This run uses the ASAP7 PDK with modified .lib files. The gates' delay, capacitance and power values were changed, so the results differ from those of the original ASAP7. The other PDK files (.lef, .gds, wire RC) are unchanged.

[src/rtl/spectrum_frame_ctrl.sv]
// Spectrum frame controller.
// Captures one complete spectrum frame (sop..eop, N_POINTS valid beats) from the
// modulus stage into the write bank of a ping-pong buffer. Malformed frames are
// rejected. The banks swap only while the renderer is not drawing. The renderer
// reads bar lengths from the committed bank, with a one-cycle read latency.
//
//   state     | meaning
//   ----------+------------------------------------------------------------
//   S_IDLE    | waiting for a sop beat; beats without sop are ignored
//   S_CAPTURE | storing bins 1..N-1 into the write bank
//   S_COMMIT  | full frame stored; waiting for draw_busy low before the swap
module spectrum_frame_ctrl #(
  parameter int N_POINTS = 128,
  parameter int AW       = 7,
  parameter int DW       = 16
) (
  input  logic          sys_clk,
  input  logic          sys_rst,
  input  logic [DW-1:0] mod_data,
  input  logic          mod_sop,
  input  logic          mod_eop,
  input  logic          mod_valid,
  input  logic          draw_busy,
  input  logic          rd_en,
  input  logic [AW-1:0] rd_addr,
  output logic [DW-1:0] rd_data,
  output logic          rd_valid,
  output logic          frame_ready,
  output logic [15:0]   frame_cnt,
  output logic [7:0]    err_cnt,
  output logic          capturing
);

  typedef enum logic [1:0] {
    S_IDLE    = 2'd0,
    S_CAPTURE = 2'd1,
    S_COMMIT  = 2'd2
  } state_t;

  // The bin index is one bit wider than the address so that an overrun past
  // bin N-1 can be detected.
  localparam logic [AW:0] IDX_ONE  = (AW+1)'(1);
  localparam logic [AW:0] IDX_LAST = (AW+1)'(N_POINTS - 1);
  localparam logic [AW:0] IDX_END  = (AW+1)'(N_POINTS);

  state_t        state;
  logic [AW:0]   idx;
  logic [AW:0]   idx_nxt;
  logic          rd_bank;
  logic          wr_en;
  logic [AW-1:0] wr_addr;
  logic [7:0]    err_cnt_inc;

  logic [DW-1:0] bank0 [N_POINTS];
  logic [DW-1:0] bank1 [N_POINTS];

  assign idx_nxt     = idx + IDX_ONE;
  assign err_cnt_inc = (err_cnt == 8'hFF) ? err_cnt : err_cnt + 8'd1;

  // Decide whether the current beat lands in the write bank, and where it goes.
  always_comb begin
    wr_en   = 1'b0;
    wr_addr = idx[AW-1:0];
    if (mod_valid) begin
      unique case (state)
        S_IDLE: begin
          if (mod_sop && !mod_eop) begin
            wr_en   = 1'b1;
            wr_addr = '0;
          end
        end
        S_CAPTURE: begin
          if (mod_sop) begin
            wr_en   = !mod_eop;
            wr_addr = '0;
          end else if (mod_eop) begin
            wr_en = (idx == IDX_LAST);
          end else begin
            wr_en = 1'b1;
          end
        end
        default: wr_en = 1'b0;
      endcase
    end
  end

  // Write into the bank the renderer is not reading. Contents survive reset.
  always_ff @(posedge sys_clk) begin
    if (wr_en) begin
      if (rd_bank) bank0[wr_addr] <= mod_data;
      else         bank1[wr_addr] <= mod_data;
    end
  end

  // Read from the committed bank with one cycle of latency. rd_data holds when idle.
  always_ff @(posedge sys_clk or negedge sys_rst) begin
    if (!sys_rst) begin
      rd_data  <= '0;
      rd_valid <= 1'b0;
    end else begin
      rd_valid <= rd_en;
      if (rd_en) rd_data <= rd_bank ? bank1[rd_addr] : bank0[rd_addr];
    end
  end

  // Frame FSM: validate the frame, swap banks on commit, and maintain the counters.
  always_ff @(posedge sys_clk or negedge sys_rst) begin
    if (!sys_rst) begin
      state       <= S_IDLE;
      idx         <= '0;
      rd_bank     <= 1'b0;
      frame_ready <= 1'b0;
      frame_cnt   <= '0;
      err_cnt     <= '0;
      capturing   <= 1'b0;
    end else begin
      frame_ready <= 1'b0;
      unique case (state)
        S_IDLE: begin
          if (mod_valid && mod_sop) begin
            if (mod_eop) begin
              err_cnt <= err_cnt_inc;
            end else begin
              idx       <= IDX_ONE;
              state     <= S_CAPTURE;
              capturing <= 1'b1;
            end
          end
        end
        S_CAPTURE: begin
          if (mod_valid) begin
            if (mod_sop) begin
              // A new sop aborts the old frame. A sop that also carries eop is
              // malformed as well, so the FSM falls back to idle.
              err_cnt <= err_cnt_inc;
              if (mod_eop) begin
                state     <= S_IDLE;
                capturing <= 1'b0;
              end else begin
                idx <= IDX_ONE;
              end
            end else if (mod_eop) begin
              capturing <= 1'b0;
              if (idx == IDX_LAST) begin
                state <= S_COMMIT;
              end else begin
                err_cnt <= err_cnt_inc;
                state   <= S_IDLE;
              end
            end else if (idx_nxt == IDX_END) begin
              err_cnt   <= err_cnt_inc;
              state     <= S_IDLE;
              capturing <= 1'b0;
            end else begin
              idx <= idx_nxt;
            end
          end
        end
        S_COMMIT: begin
          if (mod_valid && mod_sop) err_cnt <= err_cnt_inc;
          if (!draw_busy) begin
            rd_bank     <= ~rd_bank;
            frame_ready <= 1'b1;
            frame_cnt   <= frame_cnt + 16'd1;
            state       <= S_IDLE;
          end
        end
        default: begin
          state     <= S_IDLE;
          capturing <= 1'b0;
        end
      endcase
    end
  end

endmodule

[config.mk]
export PLATFORM = asap7
export DESIGN_NAME = spectrum_frame_ctrl
export DESIGN_NICKNAME = d
export VERILOG_FILES = /design/src/rtl/spectrum_frame_ctrl.sv
export SDC_FILE = /design/constraint.sdc
export NUM_CORES = 2
export LEC_CHECK = 0
export BC_NLDM_LIB_FILES = /design/modified/asap7sc7p5t_AO_RVT_FF_nldm_211120.lib /design/modified/asap7sc7p5t_INVBUF_RVT_FF_nldm_220122.lib /design/modified/asap7sc7p5t_OA_RVT_FF_nldm_211120.lib /design/modified/asap7sc7p5t_SIMPLE_RVT_FF_nldm_211120.lib /design/modified/asap7sc7p5t_SEQ_RVT_FF_nldm_220123.lib
export BUFFER_PORTS_ARGS = -buffer_cell BUFx3_ASAP7_75t_R
export CORE_MARGIN = 1
export CORE_UTILIZATION = 41
export CORNER = BC
export CTS_BUF_LIST = BUFx4_ASAP7_75t_R BUFx8_ASAP7_75t_R
export CTS_CLUSTER_SIZE = 8
export DETAILED_ROUTE_END_ITERATION = 12
export GPL_TIMING_DRIVEN = 0
export PLACE_DENSITY = 0.63
export SLEW_MARGIN = 0
export SYNTH_ARGS = -nofsm -noshare
export SYNTH_HDL_FRONTEND = slang
export SYNTH_SLANG_ARGS = --single-unit
[constraint.sdc]
# times in ps, capacitances in fF
create_clock -name sys_clk -period 470 [get_ports sys_clk]
set_input_delay 94 -clock sys_clk [delete_from_list [all_inputs] [get_ports sys_clk]]
set_output_delay 94 -clock sys_clk [all_outputs]
set_load 5 [all_outputs]
[asap7_excerpts/config.mk]
# Some lines of asap7/config.mk
# The design's config.mk overrides what is set with ?=.
export DONT_USE_CELLS          = *x1p*_ASAP7* *xp*_ASAP7*
export DONT_USE_CELLS          += SDF* ICG*
export PLACE_DENSITY ?= 0.60
export MIN_ROUTING_LAYER       ?= M2
export MIN_CLK_ROUTING_LAYER   ?= M4
export MAX_ROUTING_LAYER       ?= M7
[asap7_excerpts/tech.lef]
# Some lines of asap7/lef/asap7_tech_1x_201209.lef
LAYER M1
  TYPE ROUTING ;
  DIRECTION VERTICAL ;
  PITCH 0.036 ;
  WIDTH 0.018 ;
END M1
LAYER M2
  TYPE ROUTING ;
  DIRECTION HORIZONTAL ;
  WIDTH 0.018 ;
  PITCH 0.045 0.036 ;
END M2
LAYER M3
  TYPE ROUTING ;
  DIRECTION VERTICAL ;
  PITCH 0.036 ;
  WIDTH 0.018 ;
END M3
LAYER M4
  TYPE ROUTING ;
  DIRECTION HORIZONTAL ;
  PITCH 0.048 ;
  WIDTH 0.024 ;
END M4
LAYER M5
  TYPE ROUTING ;
  DIRECTION VERTICAL ;
  PITCH 0.048 ;
  WIDTH 0.024 ;
END M5
LAYER M6
  TYPE ROUTING ;
  DIRECTION HORIZONTAL ;
  PITCH 0.064 ;
  WIDTH 0.032 ;
END M6
LAYER M7
  TYPE ROUTING ;
  DIRECTION VERTICAL ;
  PITCH 0.064 ;
  WIDTH 0.032 ;
  TYPE ROUTING ;
  DIRECTION VERTICAL ;
END M7
# Some lines of asap7/lef/asap7sc7p5t_28_R_1x_220121a.lef
SITE asap7sc7p5t
  CLASS CORE ;
  SIZE 0.054 BY 0.270 ;
END asap7sc7p5t
[asap7_excerpts/setRC.tcl]
# Some lines of asap7/setRC.tcl
# kohm/um and fF/um, for estimates until the routed wires are extracted.
set_layer_rc -layer M2 -resistance 4.62311E-02 -capacitance 1.84542E-01
set_layer_rc -layer M3 -resistance 3.63251E-02 -capacitance 1.53955E-01
set_layer_rc -layer M4 -resistance 2.03083E-02 -capacitance 1.89434E-01
set_layer_rc -layer M5 -resistance 1.93005E-02 -capacitance 1.71593E-01
set_layer_rc -layer M6 -resistance 1.18619E-02 -capacitance 1.76146E-01
set_layer_rc -layer M7 -resistance 1.25311E-02 -capacitance 1.47030E-01
set_wire_rc -signal -resistance 3.23151E-02 -capacitance 1.73323E-01
set_wire_rc -clock -resistance 5.13971E-02 -capacitance 1.44549E-01
[asap7_excerpts/modified/cells.lib]
/* Modified .lib (not the original ASAP7 values) */
/* An excerpt, not the whole library; the values are the modified ones that the flow read. Cells:
   for some kinds of gate, the type with the most instances after synthesis. Some cells of the worst
   setup path after layout are included. Some of that path's arcs have their delay table, with only
   the index points near the path's slews and loads. Of an arc's conditions, only those that set its
   delay on the path are kept. The other tables are samples, cut to their first index points. Units
   and nominal conditions, the same in each file, are given once. Everything else is left out. */
/* /design/modified/asap7sc7p5t_AO_RVT_FF_nldm_211120.lib (modified) */
library (asap7sc7p5t_AO_RVT_FF_nldm_211120) {
  delay_model : table_lookup;
  capacitive_load_unit (1,ff);
  leakage_power_unit : "1pW";
  time_unit : "1ps";
  voltage_unit : "1V";
  input_threshold_pct_fall : 50;
  input_threshold_pct_rise : 50;
  nom_voltage : 0.77;
  output_threshold_pct_fall : 50;
  output_threshold_pct_rise : 50;
  slew_lower_threshold_pct_fall : 10;
  slew_lower_threshold_pct_rise : 10;
  slew_upper_threshold_pct_fall : 90;
  slew_upper_threshold_pct_rise : 90;
  lu_table_template (delay_template_7x7_x1) {
    variable_1 : input_net_transition;
    variable_2 : total_output_net_capacitance;
  }
  power_lut_template (power_template_7x7_x1) {
    variable_1 : input_transition_time;
    variable_2 : total_output_net_capacitance;
  }
  cell (AO21x1_ASAP7_75t_R) {
    area : 0.08748;
    leakage_power () {
      value : 132.864;
    }
    pin (Y) {
      direction : output;
      function : "(A1 * A2) + (B)";
      internal_power () {
        related_pin : "B";
        when : "(!A1 * !A2)";
        rise_power (power_template_7x7_x1) {
          index_1 ("5, 10, 20");
          index_2 ("0.72, 1.44");
          values ( \
            "0.0984048, 0.103034", \
            "0.0936798, 0.0974892", \
            "0.0909132, 0.0943663" \
          );
        }
      }
    }
    pin (A1) {
      direction : input;
      capacitance : 0.651008;
    }
    pin (A2) {
      direction : input;
      capacitance : 0.665882;
    }
    pin (B) {
      direction : input;
      capacitance : 0.666186;
    }
  }
  cell (AOI221x1_ASAP7_75t_R) {
    area : 0.20412;
    pin (Y) {
      direction : output;
      function : "(!A1 * !B1 * !C) + (!A1 * !B2 * !C) + (!A2 * !B1 * !C) + (!A2 * !B2 * !C)";
      timing () {
        related_pin : "B2";
        timing_sense : negative_unate;
        timing_type : combinational;
        when : "(A1 * !A2 * B1 * !C)";
        cell_fall (delay_template_7x7_x1) {
          index_1 ("5, 10, 20");
          index_2 ("0.72, 1.44");
          values ( \
            "9.22531, 11.9753", \
            "10.0405, 12.8066", \
            "11.5386, 14.5031" \
          );
        }
      }
    }
    pin (A1) {
      direction : input;
      capacitance : 1.02445;
    }
    pin (A2) {
      direction : input;
      capacitance : 0.976194;
    }
    pin (B1) {
      direction : input;
      capacitance : 1.02696;
    }
    pin (B2) {
      direction : input;
      capacitance : 0.984058;
    }
    pin (C) {
      direction : input;
      capacitance : 1.00101;
    }
  }
}
/* /design/modified/asap7sc7p5t_INVBUF_RVT_FF_nldm_220122.lib (modified) */
library (asap7sc7p5t_INVBUF_RVT_FF_nldm_211120) {
  lu_table_template (delay_template_7x7_x1) {
    variable_1 : input_net_transition;
    variable_2 : total_output_net_capacitance;
  }
  cell (BUFx2_ASAP7_75t_R) {
    area : 0.0729;
    leakage_power () {
      value : 73.062;
    }
    pin (Y) {
      direction : output;
      function : "A";
      timing () {
        related_pin : "A";
        timing_sense : positive_unate;
        timing_type : combinational;
        cell_rise (delay_template_7x7_x1) {
          index_1 ("5, 10, 20, 40, 80, 160, 320");
          index_2 ("23.04, 46.08, 92.16");
          values ( \
            "29.1606, 50.1315, 92.0143", \
            "30.2184, 51.1866, 93.0755", \
            "32.0936, 53.0591, 94.9509", \
            "34.7694, 55.7316, 97.6226", \
            "38.2528, 59.2332, 101.125", \
            "42.6655, 63.4926, 105.244", \
            "48.1811, 69.0945, 110.611" \
          );
        }
      }
    }
    pin (A) {
      direction : input;
      capacitance : 0.836711;
    }
  }
  cell (INVx1_ASAP7_75t_R) {
    area : 0.04374;
    leakage_power () {
      value : 27.7238;
    }
    pin (Y) {
      direction : output;
      function : "!A";
      timing () {
        related_pin : "A";
        timing_sense : negative_unate;
        timing_type : combinational;
        cell_rise (delay_template_7x7_x1) {
          index_1 ("5, 10, 20");
          index_2 ("0.72, 1.44");
          values ( \
            "4.42733, 6.11076", \
            "5.68724, 7.54427", \
            "7.47025, 9.93696" \
          );
        }
      }
    }
    pin (A) {
      direction : input;
      capacitance : 0.984551;
    }
  }
}
/* /design/modified/asap7sc7p5t_OA_RVT_FF_nldm_211120.lib (modified) */
library (asap7sc7p5t_OA_RVT_FF_nldm_211120) {
  lu_table_template (delay_template_7x7_x1) {
    variable_1 : input_net_transition;
    variable_2 : total_output_net_capacitance;
  }
  cell (OA211x2_ASAP7_75t_R) {
    area : 0.11664;
    leakage_power () {
      value : 193.371;
    }
    pin (Y) {
      direction : output;
      function : "(A1 * B * C) + (A2 * B * C)";
      timing () {
        related_pin : "B";
        timing_sense : positive_unate;
        timing_type : combinational;
        when : "(A1 * A2 * C)";
        cell_fall (delay_template_7x7_x1) {
          index_1 ("10, 20, 40");
          index_2 ("1.44, 2.88, 5.76, 11.52");
          values ( \
            "26.0683, 28.8289, 33.2292, 40.5881", \
            "29.0709, 31.8354, 36.2374, 43.6477", \
            "35.7526, 38.4861, 42.8828, 50.2454" \
          );
        }
      }
    }
    pin (A1) {
      direction : input;
      capacitance : 0.752221;
    }
    pin (A2) {
      direction : input;
      capacitance : 0.792882;
    }
    pin (B) {
      direction : input;
      capacitance : 0.607454;
    }
    pin (C) {
      direction : input;
      capacitance : 0.621693;
    }
  }
}
/* /design/modified/asap7sc7p5t_SIMPLE_RVT_FF_nldm_211120.lib (modified) */
library (asap7sc7p5t_SIMPLE_RVT_FF_nldm_250407) {
  lu_table_template (delay_template_7x7) {
    variable_1 : input_net_transition;
    variable_2 : total_output_net_capacitance;
  }
  power_lut_template (power_template_7x7) {
    variable_1 : input_transition_time;
    variable_2 : total_output_net_capacitance;
  }
  cell (AND2x2_ASAP7_75t_R) {
    area : 0.08748;
    cell_leakage_power : 103.27;
    leakage_power () {
      value : 103.27;
    }
    pin (Y) {
      direction : output;
      function : "(A * B)";
      timing () {
        related_pin : "A";
        timing_sense : positive_unate;
        timing_type : combinational;
        cell_rise (delay_template_7x7) {
          index_1 ("5, 10, 20");
          index_2 ("1.44, 2.88, 5.76");
          values ( \
            "8.35609, 9.7869, 12.2551", \
            "8.91383, 10.3433, 12.8082", \
            "9.90922, 11.3462, 13.8185" \
          );
        }
      }
    }
    pin (A) {
      direction : input;
      capacitance : 0.820014;
    }
    pin (B) {
      direction : input;
      capacitance : 0.836666;
    }
  }
  cell (NAND2x1_ASAP7_75t_R) {
    area : 0.08748;
    cell_leakage_power : 70.1019;
    leakage_power () {
      value : 70.1019;
    }
    pin (Y) {
      direction : output;
      function : "(!A) + (!B)";
      timing () {
        related_pin : "A";
        timing_sense : negative_unate;
        timing_type : combinational;
        cell_rise (delay_template_7x7) {
          index_1 ("5, 10");
          index_2 ("0.72, 1.44");
          values ( \
            "6.7468, 8.48876", \
            "8.17276, 9.92513" \
          );
        }
      }
    }
    pin (A) {
      direction : input;
      capacitance : 1.19767;
    }
    pin (B) {
      direction : input;
      capacitance : 1.19941;
    }
  }
  cell (NOR2x1_ASAP7_75t_R) {
    area : 0.08748;
    cell_leakage_power : 71.5617;
    leakage_power () {
      value : 71.5617;
    }
    pin (Y) {
      direction : output;
      function : "(!A * !B)";
      timing () {
        related_pin : "A";
        timing_sense : negative_unate;
        timing_type : combinational;
        cell_rise (delay_template_7x7) {
          index_1 ("5, 10, 20");
          index_2 ("0.72, 1.44");
          values ( \
            "5.83477, 7.45926", \
            "6.88282, 8.55916", \
            "8.23304, 10.2317" \
          );
        }
      }
      internal_power () {
        related_pin : "B";
        rise_power (power_template_7x7) {
          index_1 ("5, 10");
          index_2 ("0.72, 1.44");
          values ( \
            "0.518672, 0.530658", \
            "0.505345, 0.515285" \
          );
        }
      }
    }
    pin (A) {
      direction : input;
      capacitance : 1.34001;
    }
    pin (B) {
      direction : input;
      capacitance : 1.35815;
    }
  }
  cell (OR2x2_ASAP7_75t_R) {
    area : 0.08748;
    cell_leakage_power : 177.286;
    leakage_power () {
      value : 177.286;
    }
    pin (Y) {
      direction : output;
      function : "(A) + (B)";
    }
    pin (A) {
      direction : input;
      capacitance : 0.643013;
    }
    pin (B) {
      direction : input;
      capacitance : 0.640687;
    }
  }
  cell (OR4x1_ASAP7_75t_R) {
    area : 0.10206;
    pin (Y) {
      direction : output;
      function : "(A) + (B) + (C) + (D)";
      timing () {
        related_pin : "B";
        timing_sense : positive_unate;
        timing_type : combinational;
        cell_fall (delay_template_7x7) {
          index_1 ("20, 40");
          index_2 ("2.88, 5.76");
          values ( \
            "32.3338, 39.7862", \
            "36.1246, 43.6778" \
          );
        }
      }
    }
    pin (A) {
      direction : input;
      capacitance : 0.735762;
    }
    pin (B) {
      direction : input;
      capacitance : 0.687282;
    }
    pin (C) {
      direction : input;
      capacitance : 0.685814;
    }
    pin (D) {
      direction : input;
      capacitance : 0.706096;
    }
  }
  cell (TIEHIx1_ASAP7_75t_R) {
    area : 0.04374;
    cell_leakage_power : 1.08106;
    leakage_power () {
      value : 1.08106;
    }
    pin (H) {
      direction : output;
      function : "1";
    }
  }
  cell (XNOR2x2_ASAP7_75t_R) {
    area : 0.16038;
    cell_leakage_power : 142.016;
    leakage_power () {
      value : 142.016;
    }
    pin (Y) {
      direction : output;
      function : "(A * B) + (!A * !B)";
      timing () {
        related_pin : "A";
        timing_sense : non_unate;
        timing_type : combinational;
        cell_rise (delay_template_7x7) {
          index_1 ("5, 10");
          index_2 ("1.44, 2.88, 5.76");
          values ( \
            "14.5147, 16.1019, 18.9514", \
            "15.3235, 16.9144, 19.7611" \
          );
        }
      }
    }
    pin (A) {
      direction : input;
      capacitance : 1.40691;
    }
    pin (B) {
      direction : input;
      capacitance : 1.31864;
    }
  }
}
/* /design/modified/asap7sc7p5t_SEQ_RVT_FF_nldm_220123.lib (modified) */
library (asap7sc7p5t_SEQ_RVT_FF_nldm_220123) {
  lu_table_template (delay_template_7x7) {
    variable_1 : input_net_transition;
    variable_2 : total_output_net_capacitance;
  }
  power_lut_template (passive_power_template_7x1) {
    variable_1 : input_transition_time;
  }
  cell (DFFHQNx1_ASAP7_75t_R) {
    area : 0.2916;
    leakage_power () {
      value : 213.991;
    }
    pin (QN) {
      direction : output;
      function : "IQN";
      timing () {
        related_pin : "CLK";
        timing_sense : non_unate;
        timing_type : rising_edge;
        cell_rise (delay_template_7x7) {
          index_1 ("5, 10, 20");
          index_2 ("0.72, 1.44");
          values ( \
            "21.9407, 24.106", \
            "22.9631, 25.1025", \
            "24.6296, 26.7963" \
          );
        }
      }
    }
    pin (CLK) {
      direction : input;
      capacitance : 0.689053;
      internal_power () {
        when : "(!D * !QN)";
        fall_power (passive_power_template_7x1) {
          index_1 ("5, 10, 20");
          values ( \
            "0.532855, 0.528554, 0.524725" \
          );
        }
      }
    }
    pin (D) {
      direction : input;
      capacitance : 0.820182;
    }
    ff (IQN,IQNN) {
      clocked_on : "CLK";
      next_state : "!D";
    }
  }
}
# results with the modified .lib
The excerpt's cells in the synthesized netlist
{"lib_cell": "AO21x1", "n": 4768, "total_area_um2": 417.105}
{"lib_cell": "NOR2x1", "n": 4107, "total_area_um2": 359.280}
{"lib_cell": "DFFHQNx1", "n": 4096, "total_area_um2": 1194.394}
{"lib_cell": "BUFx2", "n": 2089, "total_area_um2": 152.288}
{"lib_cell": "OA211x2", "n": 1226, "total_area_um2": 143.001}
{"lib_cell": "NAND2x1", "n": 1111, "total_area_um2": 97.190}
{"lib_cell": "INVx1", "n": 822, "total_area_um2": 35.954}
{"lib_cell": "AND2x2", "n": 790, "total_area_um2": 69.109}
{"lib_cell": "OR2x2", "n": 655, "total_area_um2": 57.299}
{"lib_cell": "OR4x1", "n": 169, "total_area_um2": 17.248}
{"lib_cell": "XNOR2x2", "n": 15, "total_area_um2": 2.406}
{"lib_cell": "AOI221x1", "n": 5, "total_area_um2": 1.021}
{"lib_cell": "TIEHIx1", "n": 1, "total_area_um2": 0.044}
{"lib_cell": "other types (30)", "n": 1449, "total_area_um2": 216.703}
{"lib_cell": "total", "n": 21303, "total_area_um2": 2763.041}

Cell delays on the worst setup path of the routed design
With extracted wires. A load is pins plus wire; the timer also models wire resistance, so a delay can differ from the table's value at that load.
{"block": "layout_path_start", "path_type": "input port to flip-flop", "port_arrival_ps": 94.0}
{"lib_cell": "BUFx3", "arc": "A->Y", "edge_in_out": "rise->rise", "input_wire_delay_ps": 2.4, "input_transition_ps": 7.7, "load_fF": 4.86, "arc_delay_ps": 11.0}
{"lib_cell": "BUFx2", "arc": "A->Y", "edge_in_out": "rise->rise", "input_wire_delay_ps": 0.3, "input_transition_ps": 9.2, "load_fF": 26.25, "arc_delay_ps": 19.6}
{"lib_cell": "BUFx2", "arc": "A->Y", "edge_in_out": "rise->rise", "input_wire_delay_ps": 24.5, "input_transition_ps": 93.6, "load_fF": 33.44, "arc_delay_ps": 31.0}
{"lib_cell": "BUFx2", "arc": "A->Y", "edge_in_out": "rise->rise", "input_wire_delay_ps": 58.3, "input_transition_ps": 189.5, "load_fF": 45.51, "arc_delay_ps": 41.0}
{"lib_cell": "BUFx2", "arc": "A->Y", "edge_in_out": "rise->rise", "input_wire_delay_ps": 39.6, "input_transition_ps": 155.9, "load_fF": 41.03, "arc_delay_ps": 47.2}
{"lib_cell": "BUFx2", "arc": "A->Y", "edge_in_out": "rise->rise", "input_wire_delay_ps": 11.5, "input_transition_ps": 101.7, "load_fF": 42.14, "arc_delay_ps": 36.8}
{"lib_cell": "AOI211x1", "arc": "A1->Y", "edge_in_out": "rise->fall", "input_wire_delay_ps": 57.7, "input_transition_ps": 197.2, "load_fF": 0.76, "arc_delay_ps": 27.3}
{"lib_cell": "OR4x1", "arc": "B->Y", "edge_in_out": "fall->fall", "input_wire_delay_ps": 0.1, "input_transition_ps": 35.3, "load_fF": 3.16, "arc_delay_ps": 35.5}
{"lib_cell": "AO32x1", "arc": "B1->Y", "edge_in_out": "fall->fall", "input_wire_delay_ps": 1.1, "input_transition_ps": 23.2, "load_fF": 5.98, "arc_delay_ps": 35.0}
{"lib_cell": "OA211x2", "arc": "B->Y", "edge_in_out": "fall->fall", "input_wire_delay_ps": 3.4, "input_transition_ps": 35.2, "load_fF": 4.82, "arc_delay_ps": 39.2}
{"lib_cell": "AOI21x1", "arc": "B->Y", "edge_in_out": "fall->rise", "input_wire_delay_ps": 1.8, "input_transition_ps": 21.6, "load_fF": 1.30, "arc_delay_ps": 12.4}
{"lib_cell": "AOI221x1", "arc": "B2->Y", "edge_in_out": "rise->fall", "input_wire_delay_ps": 0.1, "input_transition_ps": 14.7, "load_fF": 0.92, "arc_delay_ps": 11.5}
{"block": "layout_capture", "arrival_ps": 642.4, "required_time_ps": 561.6, "slack_ps": -80.8}

# results with the modified .lib
==> flow_summary.yaml <==
logic_synthesis:
  yosysUniqueCellTypes: 43
  synthesis.instances: 21303
  ys_seq_area_share_pct: 44.0
  synth-seq-cells: 4150
  yosys-top-cells-area: "DFFHQNx1, AO21x1, NOR2x1"
  synth-simple-area-share_pct: 22.4
  synth_comb_area_leader: "compound AO/OA/AOI/OAI gates"
  syn_area_sq_um: 2760
  synth_top_area_share_pct: 43.2
  synthArstFlopShare_pct: 1.30
  synth_top_area_cell: "DFFHQNx1"
  synth-xor-area-share_pct: 0.0934
  synth-compound-area-share_pct: 26.7
  yosys_warnings: 1
  yosys_most_used_dff: "DFFHQNx1"
  syn_avg_cell_area_sq_um: 0.130
  synthAdderAreaFrac_pct: 0
power_and_ir_drop:
  sw_frac_of_total_pct: 40.0
  p_leak_nw: 2620
  power.total_mw: 29.1
  powerDensity_nw_per_um2: 9980
  cellInternalPower_mw: 17.5
  combPwrFrac_pct: 19.9
  clock_power_share_pct: 39.8
  switchingPower_mw: 11.6
  pwr-share-seq_pct: 40.3
  ir_worst_vdd_mv: 4.97
worst_setup_path:
  cp_slowest_cell: "BUFx2"
  worst_setup_path_end_kind: "flip-flop"
  cp_cell_sequence: "BUFx3 > BUFx2 > BUFx2 > BUFx2 > BUFx2 > BUFx2 > AOI211x1 > OR4x1 > AO32x1 > OA211x2 > AOI21x1 > AOI221x1"
  reg2reg_to: "bank0[116][10]"
  cp_max_fo: 10
  worstPathArrival_ps: 642
  r2r_start: "idx[3]"
  r2r_cells: 11
  crit_path_frequent_cell: "BUFx2"
  crit_path_start_kind: "input port"
  criticalPathCategory: "input port to flip-flop"
  crit_required_ps: 562
  critPathMaxStageDelay_ps: 47
  r2r_slack_ps: 68
  crit_buf_inv: 6
  critPathTopFamily: "buffers and inverters"
cells_and_area:
  multi_input_area_sq_um: 1360
  syn_to_final_growth_pct: 5.54
  num_antenna_cells: 0
  ff_latch_area_sq_um: 1210
  fin_nets: 22042
  final_common_cell: "AO21x1"
  layout_common_cells: "AO21x1, NOR2x1, DFFHQNx1, BUFx2, OA211x2"
  final_cells: 23152
  layout-drive-gt1-share_pct: 26.3
  n_fill_cell: 33324
die:
  rows: 303
  num_io_pins: 73
  core_area_sq_um: 6710
  dieWidth_um: 84.1
  start_util_pct: 41.2
  die_area_sq_um: 7070
  die_h_um: 84.1
place:
  dp_hpwl_mm: 129
  dp_cells: 22472
  io_buffers: 53
  gp_congestion: 0.873
cts:
  cts_sinks: 4150
  root_buffer: "BUFx8"
  clockBufferDepth: 4
  cts_tree: "built"
  clk_pin_slew_ps: 9
  clock_latency_ps: 105
  htreeDepth: 6
  numCtsBuffers: 589
grt:
  grt_overflow: 0
  grt_pass1_wl_mm: 229
  first_global_vias: 189851
  track_usage_pct: 31.7
  grt_max_degree: 55
timing:
  setup_viol_count_final: 15
  fin_tns_setup_ps: -780
  rsz0062_at_grt: "yes"
  finalHoldViolCount: 0
  fin_hold_ws_ps: 20.8
  period_minus_slack_ps: 551
  timing.final.crit_share_pct: 117
  worstMarginPinSlew_ps: 265
  skew_ps: 12.2
  postLayoutSetupSlackWorst_ps: -80.8
  relSlewSlack_pct: 17.1
  fmax_mhz: 1820
  slew_viol_final: 0
detailed_routing:
  first_pass_iters: 8
  drtIter0Drc: 11207
  via_per_inst: 12.0
  wl_m3_mm: 65.6
  wl_mm: 198
  dr_wl_m4_mm: 50.3
  vias: 277484
  route.top_layer_used: "M7"
  post_drt_wl_per_cell_um: 8.55
  drc: 0
  wl_m2_mm: 41.6
  drtAntennaViolNets: 0
outcome:
  violations: "setup timing"
  status: "finished with violations"
run:
  drv_cap: 0
worst_hold_path:
  hold_class: "input port to async pin"
-- logic make-up (layout without fill, tap and decap cells) --
kind of cell	Yosys count	after routing
AND/OR/NAND/NOR	7052	7052
XOR/XNOR	16	16
other	1	54
flip-flops	4150	4150
buffers and inverters	2914	3647
AO/OA/AOI/OAI	7170	7170
-- metrics by stage --
| step | utilization [%] | worst slack [ps] | area (sq um) |
|---|---|---|---|
| floorplan | - | 150 | 2770 |
| global placement | 41.7 | -170 | 2800 |
| detailed placement | 41.7 | -170 | 2800 |
| CTS | 43.4 | -6.05 | 2910 |
| global route | 43.5 | -0.994 | 2920 |
| finish | 43.5 | -80.8 | 2920 |
-- flip-flops by register name (all words and copies together), names as in the netlist --
| signal | flops |
|---|---|
| capturing | 1 |
| err_cnt | 8 |
| frame_cnt | 16 |
| idx | 8 |
| frame_ready | 1 |
| state | 2 |
| rd_data | 16 |
| bank0 | 2048 |
| rd_bank | 1 |
| rd_valid | 1 |
| bank1 | 2048 |
-- timing repair --
action,CTS,global route
setup endpoints to repair,8,11
setup buffers,0,7
gates cloned,0,0
hold buffers,5,0
resized for setup,21,40
pin swaps,2,5
endpoints found under the hold margin,4,0
-- layer usage --
metal,vias to the layer above,track usage [%]
M4,14001,34.4
M6,521,9.35
M1,72820,-
M3,44051,45.1
M2,142005,48.4
M7,-,2.96
M5,4086,27.0
-- how the worst max path moves through the flow --
stage,from,endpoint,depth (start not counted)
5_1_grt,rd_addr[0],rd_data[12],13
3_3_place_gp,rd_addr[0],rd_data[2],13
3_5_place_dp,rd_addr[0],rd_data[2],13
4_1_cts,rd_addr[0],rd_data[2],13
6_report,rd_addr[1],rd_data[13],12
2_1_floorplan,rd_addr[0],rd_data[3],11
-- synth_stat cells, types with 51 or more instances --
master and n:
BUFx2 2089, DFFASRHQNx1 54, OA211x2 1226, OAI21x1 297
OR4x1 169, AOI211x1 386, OR2x2 655, AO221x1 110
INVx1 822, AO21x1 4768, NAND2x1 1111, AND3x1 66
AO33x2 92, OA33x2 101, AND2x2 790, OR3x1 123
NOR2x1 4107, OA221x2 51, DFFHQNx1 4096
-- worst reg2reg max path: cells and delay by family, from the launching register on --
| family | cells | stage delay, ps |
|---|---|---|
| AOI/OAI and AO/OA | 2 | 39 |
| DFF | 1 | 25 |
| buffers and inverters | 3 | 136 |
| and+or+nand+nor | 6 | 195 |
-- final cells by class --
type,instances,share of cell area (%)
multi-input cells,14238,46.6
clock inverters,49,0.210
inverters,823,1.23
plain buffers,2091,5.27
well taps,1063,1.06
repair buffers,65,0.194
clock buffers,619,3.67
flip-flops and latches,4150,41.7
tie cells,54,0.0810
-- power groups by stage --
stage | Sequential [mW] | Clock (mW) | Combinational [mW]
3_5_place_dp | 11.9 | 0 | 5.22
2_1_floorplan | 11.8 | 0 | 3.32
6_report | 11.7 | 11.6 | 5.80
4_1_cts | 11.7 | 11.1 | 5.24
5_1_grt | 11.7 | 11.5 | 5.44
3_3_place_gp | 11.9 | 0 | 5.21
No activity file was read; power rests on OpenSTA's default activity.
